File: src/rtl/s1_pkg.sv
// Shared constants for the s1 select-mux pipeline.
package s1_pkg;

  // Mux select encoding: {a1|b1, a0&s0_en}.
  localparam logic [1:0] SEL_00 = 2'b00;
  localparam logic [1:0] SEL_01 = 2'b01;
  localparam logic [1:0] SEL_10 = 2'b10;
  localparam logic [1:0] SEL_11 = 2'b11;

  localparam int unsigned DEPTH_MIN = 1;
  localparam int unsigned DEPTH_MAX = 8;

endpackage

File: src/rtl/s1_pipe_stage.sv
// One pipeline slot: WIDTH-bit data register plus valid bit.
// Loads (or drains to empty) whenever the top grants it a load slot.
module s1_pipe_stage #(
  parameter int unsigned WIDTH = 8
) (
  input  logic             clk,
  input  logic             clr,
  input  logic             load,
  input  logic             up_valid,
  input  logic [WIDTH-1:0] up_data,
  output logic             valid,
  output logic [WIDTH-1:0] data
);

  // Data only captured for a real upstream item; stale data is masked by valid.
  always_ff @(posedge clk) begin
    if (clr) begin
      valid <= 1'b0;
      data  <= '0;
    end else if (load) begin
      valid <= up_valid;
      if (up_valid) begin
        data <= up_data;
      end
    end
  end

endmodule

File: src/rtl/s1_pipe.sv
// Select-driven 4:1 mux feeding a DEPTH-stage ready/valid pipeline
// with an occupancy counter.
module s1_pipe
  import s1_pkg::*;
#(
  parameter int unsigned WIDTH = 8,
  parameter int unsigned DEPTH = 2,
  parameter int unsigned OCC_W = $clog2(DEPTH + 1)
) (
  input  logic             clk,
  input  logic             clr,
  input  logic [WIDTH-1:0] d00,
  input  logic [WIDTH-1:0] d01,
  input  logic [WIDTH-1:0] d10,
  input  logic [WIDTH-1:0] d11,
  input  logic             a0,
  input  logic             s0_en,
  input  logic             a1,
  input  logic             b1,
  input  logic             in_valid,
  output logic             in_ready,
  output logic [WIDTH-1:0] out,
  output logic             out_valid,
  input  logic             out_ready,
  output logic [OCC_W-1:0] occupancy
);

  if (DEPTH < DEPTH_MIN || DEPTH > DEPTH_MAX) begin : g_bad_depth
    $error("s1_pipe: DEPTH outside legal range");
  end

  logic [1:0]             sel_c;
  logic [WIDTH-1:0]       mux_c;
  logic [DEPTH:0]         vld;
  logic [DEPTH:0][WIDTH-1:0] dat;
  logic [DEPTH:0]         rdy;
  logic                   in_fire;
  logic                   out_fire;
  logic [OCC_W-1:0]       occ;

  // Operand select ahead of stage 0.
  always_comb begin
    sel_c = {a1 | b1, a0 & s0_en};
    mux_c = d00;
    case (sel_c)
      SEL_00: mux_c = d00;
      SEL_01: mux_c = d01;
      SEL_10: mux_c = d10;
      SEL_11: mux_c = d11;
      default: mux_c = d00;
    endcase
  end

  assign vld[0] = in_valid;
  assign dat[0] = mux_c;

  // Stage k may load if empty or its successor frees it; successor of the head is out_ready.
  always_comb begin
    rdy        = '0;
    rdy[DEPTH] = out_ready;
    for (int k = int'(DEPTH) - 1; k >= 0; k--) begin
      rdy[k] = ~vld[k+1] | rdy[k+1];
    end
  end

  for (genvar k = 0; k < int'(DEPTH); k++) begin : g_stage
    s1_pipe_stage #(.WIDTH(WIDTH)) u_stage (
      .clk      (clk),
      .clr      (clr),
      .load     (rdy[k]),
      .up_valid (vld[k]),
      .up_data  (dat[k]),
      .valid    (vld[k+1]),
      .data     (dat[k+1])
    );
  end

  // Handshakes are suppressed while clr is asserted.
  assign in_ready  = rdy[0] & ~clr;
  assign out_valid = vld[DEPTH] & ~clr;
  assign out       = dat[DEPTH];

  assign in_fire  = in_valid & in_ready;
  assign out_fire = out_valid & out_ready;

  always_ff @(posedge clk) begin
    if (clr) begin
      occ <= '0;
    end else if (in_fire && !out_fire && occ != OCC_W'(DEPTH)) begin
      occ <= occ + OCC_W'(1);
    end else if (out_fire && !in_fire && occ != '0) begin
      occ <= occ - OCC_W'(1);
    end
  end

  assign occupancy = occ;

endmodule

File: config.mk
export PLATFORM = asap7
export DESIGN_NAME = s1_pipe
export DESIGN_NICKNAME = d
export VERILOG_FILES = /design/src/rtl/s1_pkg.sv /design/src/rtl/s1_pipe_stage.sv /design/src/rtl/s1_pipe.sv
export SDC_FILE = /design/constraint.sdc
export NUM_CORES = 1
export LEC_CHECK = 0
export ABC_AREA = 0
export ABC_CLOCK_PERIOD_IN_PS = 140
export BUFFER_PORTS_ARGS = -buffer_cell BUFx3_ASAP7_75t_R
export CAP_MARGIN = 30
export CORE_ASPECT_RATIO = 0.8
export CORE_MARGIN = 1
export CORE_UTILIZATION = 45
export CORNER = BC
export DETAILED_ROUTE_END_ITERATION = 8
export GPL_TIMING_DRIVEN = 1
export PLACE_DENSITY = 0.77
export SLEW_MARGIN = 40
export SYNTH_ARGS = -nofsm -noshare
export SYNTH_HDL_FRONTEND = slang
export SYNTH_SLANG_ARGS = --single-unit
File: constraint.sdc
# times in ps, capacitances in fF
create_clock -name clk -period 140 [get_ports clk]
set_input_delay 7 -clock clk [delete_from_list [all_inputs] [get_ports clk]]
set_output_delay 7 -clock clk [all_outputs]
set_load 1 [all_outputs]
==> flow_summary.yaml <==
status:
  status: "finished with violations"
  violations: "negative setup slack"
layout:
  fin_area_um2: 25.68
  drive_gt1_frac: 0.4887
  layout.cells.most_common: "BUFx3"
  layout.nets: 262
  utilization: 0.6721
  layout_common_cells: "BUFx3, BUFx2, DFFHQNx1"
  area_growth_pct: 40.66
  n_fill_cell: 194
  antenna_cells: 0
critical_path:
  path_cells: "BUFx3 -> OR3x1 -> AND2x2 -> BUFx3"
  critPathSlowestCell: "DFFHQNx1"
  critPathLaunchType: "register"
  cp-end-kind: "output port"
  crit_top_cell: "BUFx3"
  worstPathRequired_ps: 133
  max_stage_delay_ps: 41
  critPathArrivalTime_ps: 143
  cp_max_fo: 2
  critPathKind: "register to output port"
sta:
  fmax_mhz: 6654
  fin_crit_ps: 150.3
  setup_violations: 14
  worst_slack_ps: -10.29
  fin_skew_ps: 2.719
  post-route-period-util: 1.074
  max-slew-margin-rel: 0.7932
  finalHoldViolCount: 0
  slew_violations: 0
  rsz0062_at_grt: "true"
  worstMarginPinSlew_ps: 66.18
pwr:
  seqPwrFrac: 0.454
  power_frac_comb: 0.333
  p_int_uw: 384.5
  power_density_mw_per_mm2: 21040
  pwr-share-clk: 0.213
  ir_drop_mv: 6.072
  switching_share: 0.2882
  p_leak_nw: 15.54
  switching_power_uw: 155.7
floorplanning:
  start_util: 0.4779
  core_um2: 38.20
  ioPinCount: 52
  rows: 20
  die_area_um2: 70.19
  die-height_um: 7.696
  die_w_um: 9.120
clock_network:
  clock-sinks: 20
  clk_path_buf_depth: 2
  htreeDepth: 1
  cts_tree: "done"
  clk_latency_ps: 34
  numCtsBuffers: 3
  clkTransAtPathRegs_ps: 26
  root_buffer: "BUFx2"
synth:
  yosys-top-cells-area: "DFFHQNx1, AND3x1, AOI211x1"
  synthCells: 148
  syn_avg_cell_area_um2: 0.1233
  yosys.area.top_type: "DFFHQNx1"
  syn_area_um2: 18.25
  ys_ff_latch: 20
  synth_top_area_frac: 0.3195
  ys_seq_area_frac: 0.3195
  yosysUniqueCellTypes: 23
  syn-num-nets: 188
  yosys_warnings: 1
drt:
  drtAntennaViolNets: 0
  first_iter_violations: 39
  drtPass1Iterations: 4
  drt_wl_total_um: 385
  wl_per_cell_um: 1.475
  vias: 1601
  post-route-drc-count: 0
  viasPerCell: 6.134
placement:
  port_buffers: 51
  dp_slack_ps: -5.898
  post_dp_cell_area_um2: 23.11
  place_congestion: 0.4961
  dpl.hpwl_um: 284.2
global_route:
  grt_usage: 0.06719
  grt_max_degree: 16
  grt-ovfl-total: 0
  grt_pass1_wl_um: 636
  grt_pass1_vias: 1537
min_path:
  worstHoldPathType: "input pin to register"
flow_run:
  drv_cap: 0
final timing paths:
check	depth (start not counted)	slack, ps	startpoint	end
max	4	-10	g_stage[1].u_stage.valid	in_ready
min	3	2	out_ready	g_stage[1].u_stage.valid
max reg2reg	5	-5	g_stage[1].u_stage.valid	occupancy[0]
min reg2reg	2	46	g_stage[0].u_stage.data[3]	g_stage[0].u_stage.data[3]
kinds of logic (layout without fill, tap and decap cells):
family,Yosys count,count (layout),share of synthesized area
flops,20,20,0.3195
compound gates,52,52,0.3387
simple gates,44,45,0.2236
buf+inv,32,104,0.1182
metrics by stage:
step	hold slack (ps)	setup TNS [ps]	instances	power [mW]
global placement	22.25	-11.77	229	0.4066
detailed placement	23.05	-36.78	229	0.4088
floorplan	10.61	-6.594	148	0.3560
CTS	0.7321	-64.69	257	0.5365
finish	1.589	-48.77	261	0.5402
global route	2.045	-112.2	261	0.5532
worst max-delay path, delay by kind of cell, from the launching register on:
family,cells,cell delay [ps]
buf+inv,2,29
flops,1,41
simple gates,2,38
power by group through the flow:
stage / Sequential [mW] / Combinational, mW / Clock, mW
CTS: 0.245 / 0.176 / 0.115
finish: 0.245 / 0.180 / 0.115
global route: 0.246 / 0.187 / 0.120
global placement: 0.253 / 0.153 / 0
floorplan: 0.253 / 0.103 / 0
detailed placement: 0.254 / 0.155 / 0
synthesized netlist by cell type:
| cell type | number |
|---|---|
| DFFHQNx1 | 20 |
| AO21x1 | 12 |
| NAND2x1 | 12 |
| AO221x1 | 1 |
| NOR2x1 | 4 |
| OAI21x1 | 9 |
| AOI21x1 | 8 |
| BUFx4f | 1 |
| AND2x2 | 1 |
| NAND2x2 | 1 |
| NAND3x1 | 1 |
| OA211x2 | 9 |
| AND4x1 | 1 |
| BUFx6f | 3 |
| OA21x2 | 5 |
| INVx1 | 15 |
| AND3x1 | 14 |
| BUFx2 | 13 |
| NOR2x2 | 1 |
| OA31x2 | 1 |
| OR3x1 | 7 |
| AOI211x1 | 7 |
| OR4x1 | 2 |
timing repair:
action                                  in CTS  in global routing
resized for setup                            2                  0
setup buffers                                5                  3
hold buffers                                18                  0
cloned                                       1                  1
endpoints found under the setup margin       8                 16
pin swaps                                   14                 12
endpoints found under the hold margin        9                  0
layer usage:
| layer | vias up | share of wire | GRT usage | wire length [um] |
|---|---|---|---|---|
| M1 | 657 | - | - | - |
| M2 | 831 | 0.40 | 0.1493 | 153 |
| M3 | 93 | 0.43 | 0.1223 | 167 |
| M4 | 20 | 0.099 | 0.02626 | 38 |
| M5 | 0 | 0.068 | 0.03246 | 26 |
| M6 | 0 | 0 | 0 | 0 |
| M7 | - | 0 | 0 | 0 |
final cells by class:
class | count | area (um2) | share of cell area
Timing Repair Buffer | 85 | 7.275 | 0.2834
Clock buffer | 4 | 0.3353 | 0.01306
Multi-Input combinational cell | 97 | 10.41 | 0.4055
Inverter | 15 | 0.6561 | 0.02555
Sequential cell | 20 | 5.832 | 0.2271
Tap cell | 40 | 1.166 | 0.04543
flip-flops by register name (all words and copies together) (netlist names):
signal and flops:
occupancy 2, g_stage.u_stage.data 16, g_stage.u_stage.valid 2
Note: power is estimated with default switching activity, not from simulation.
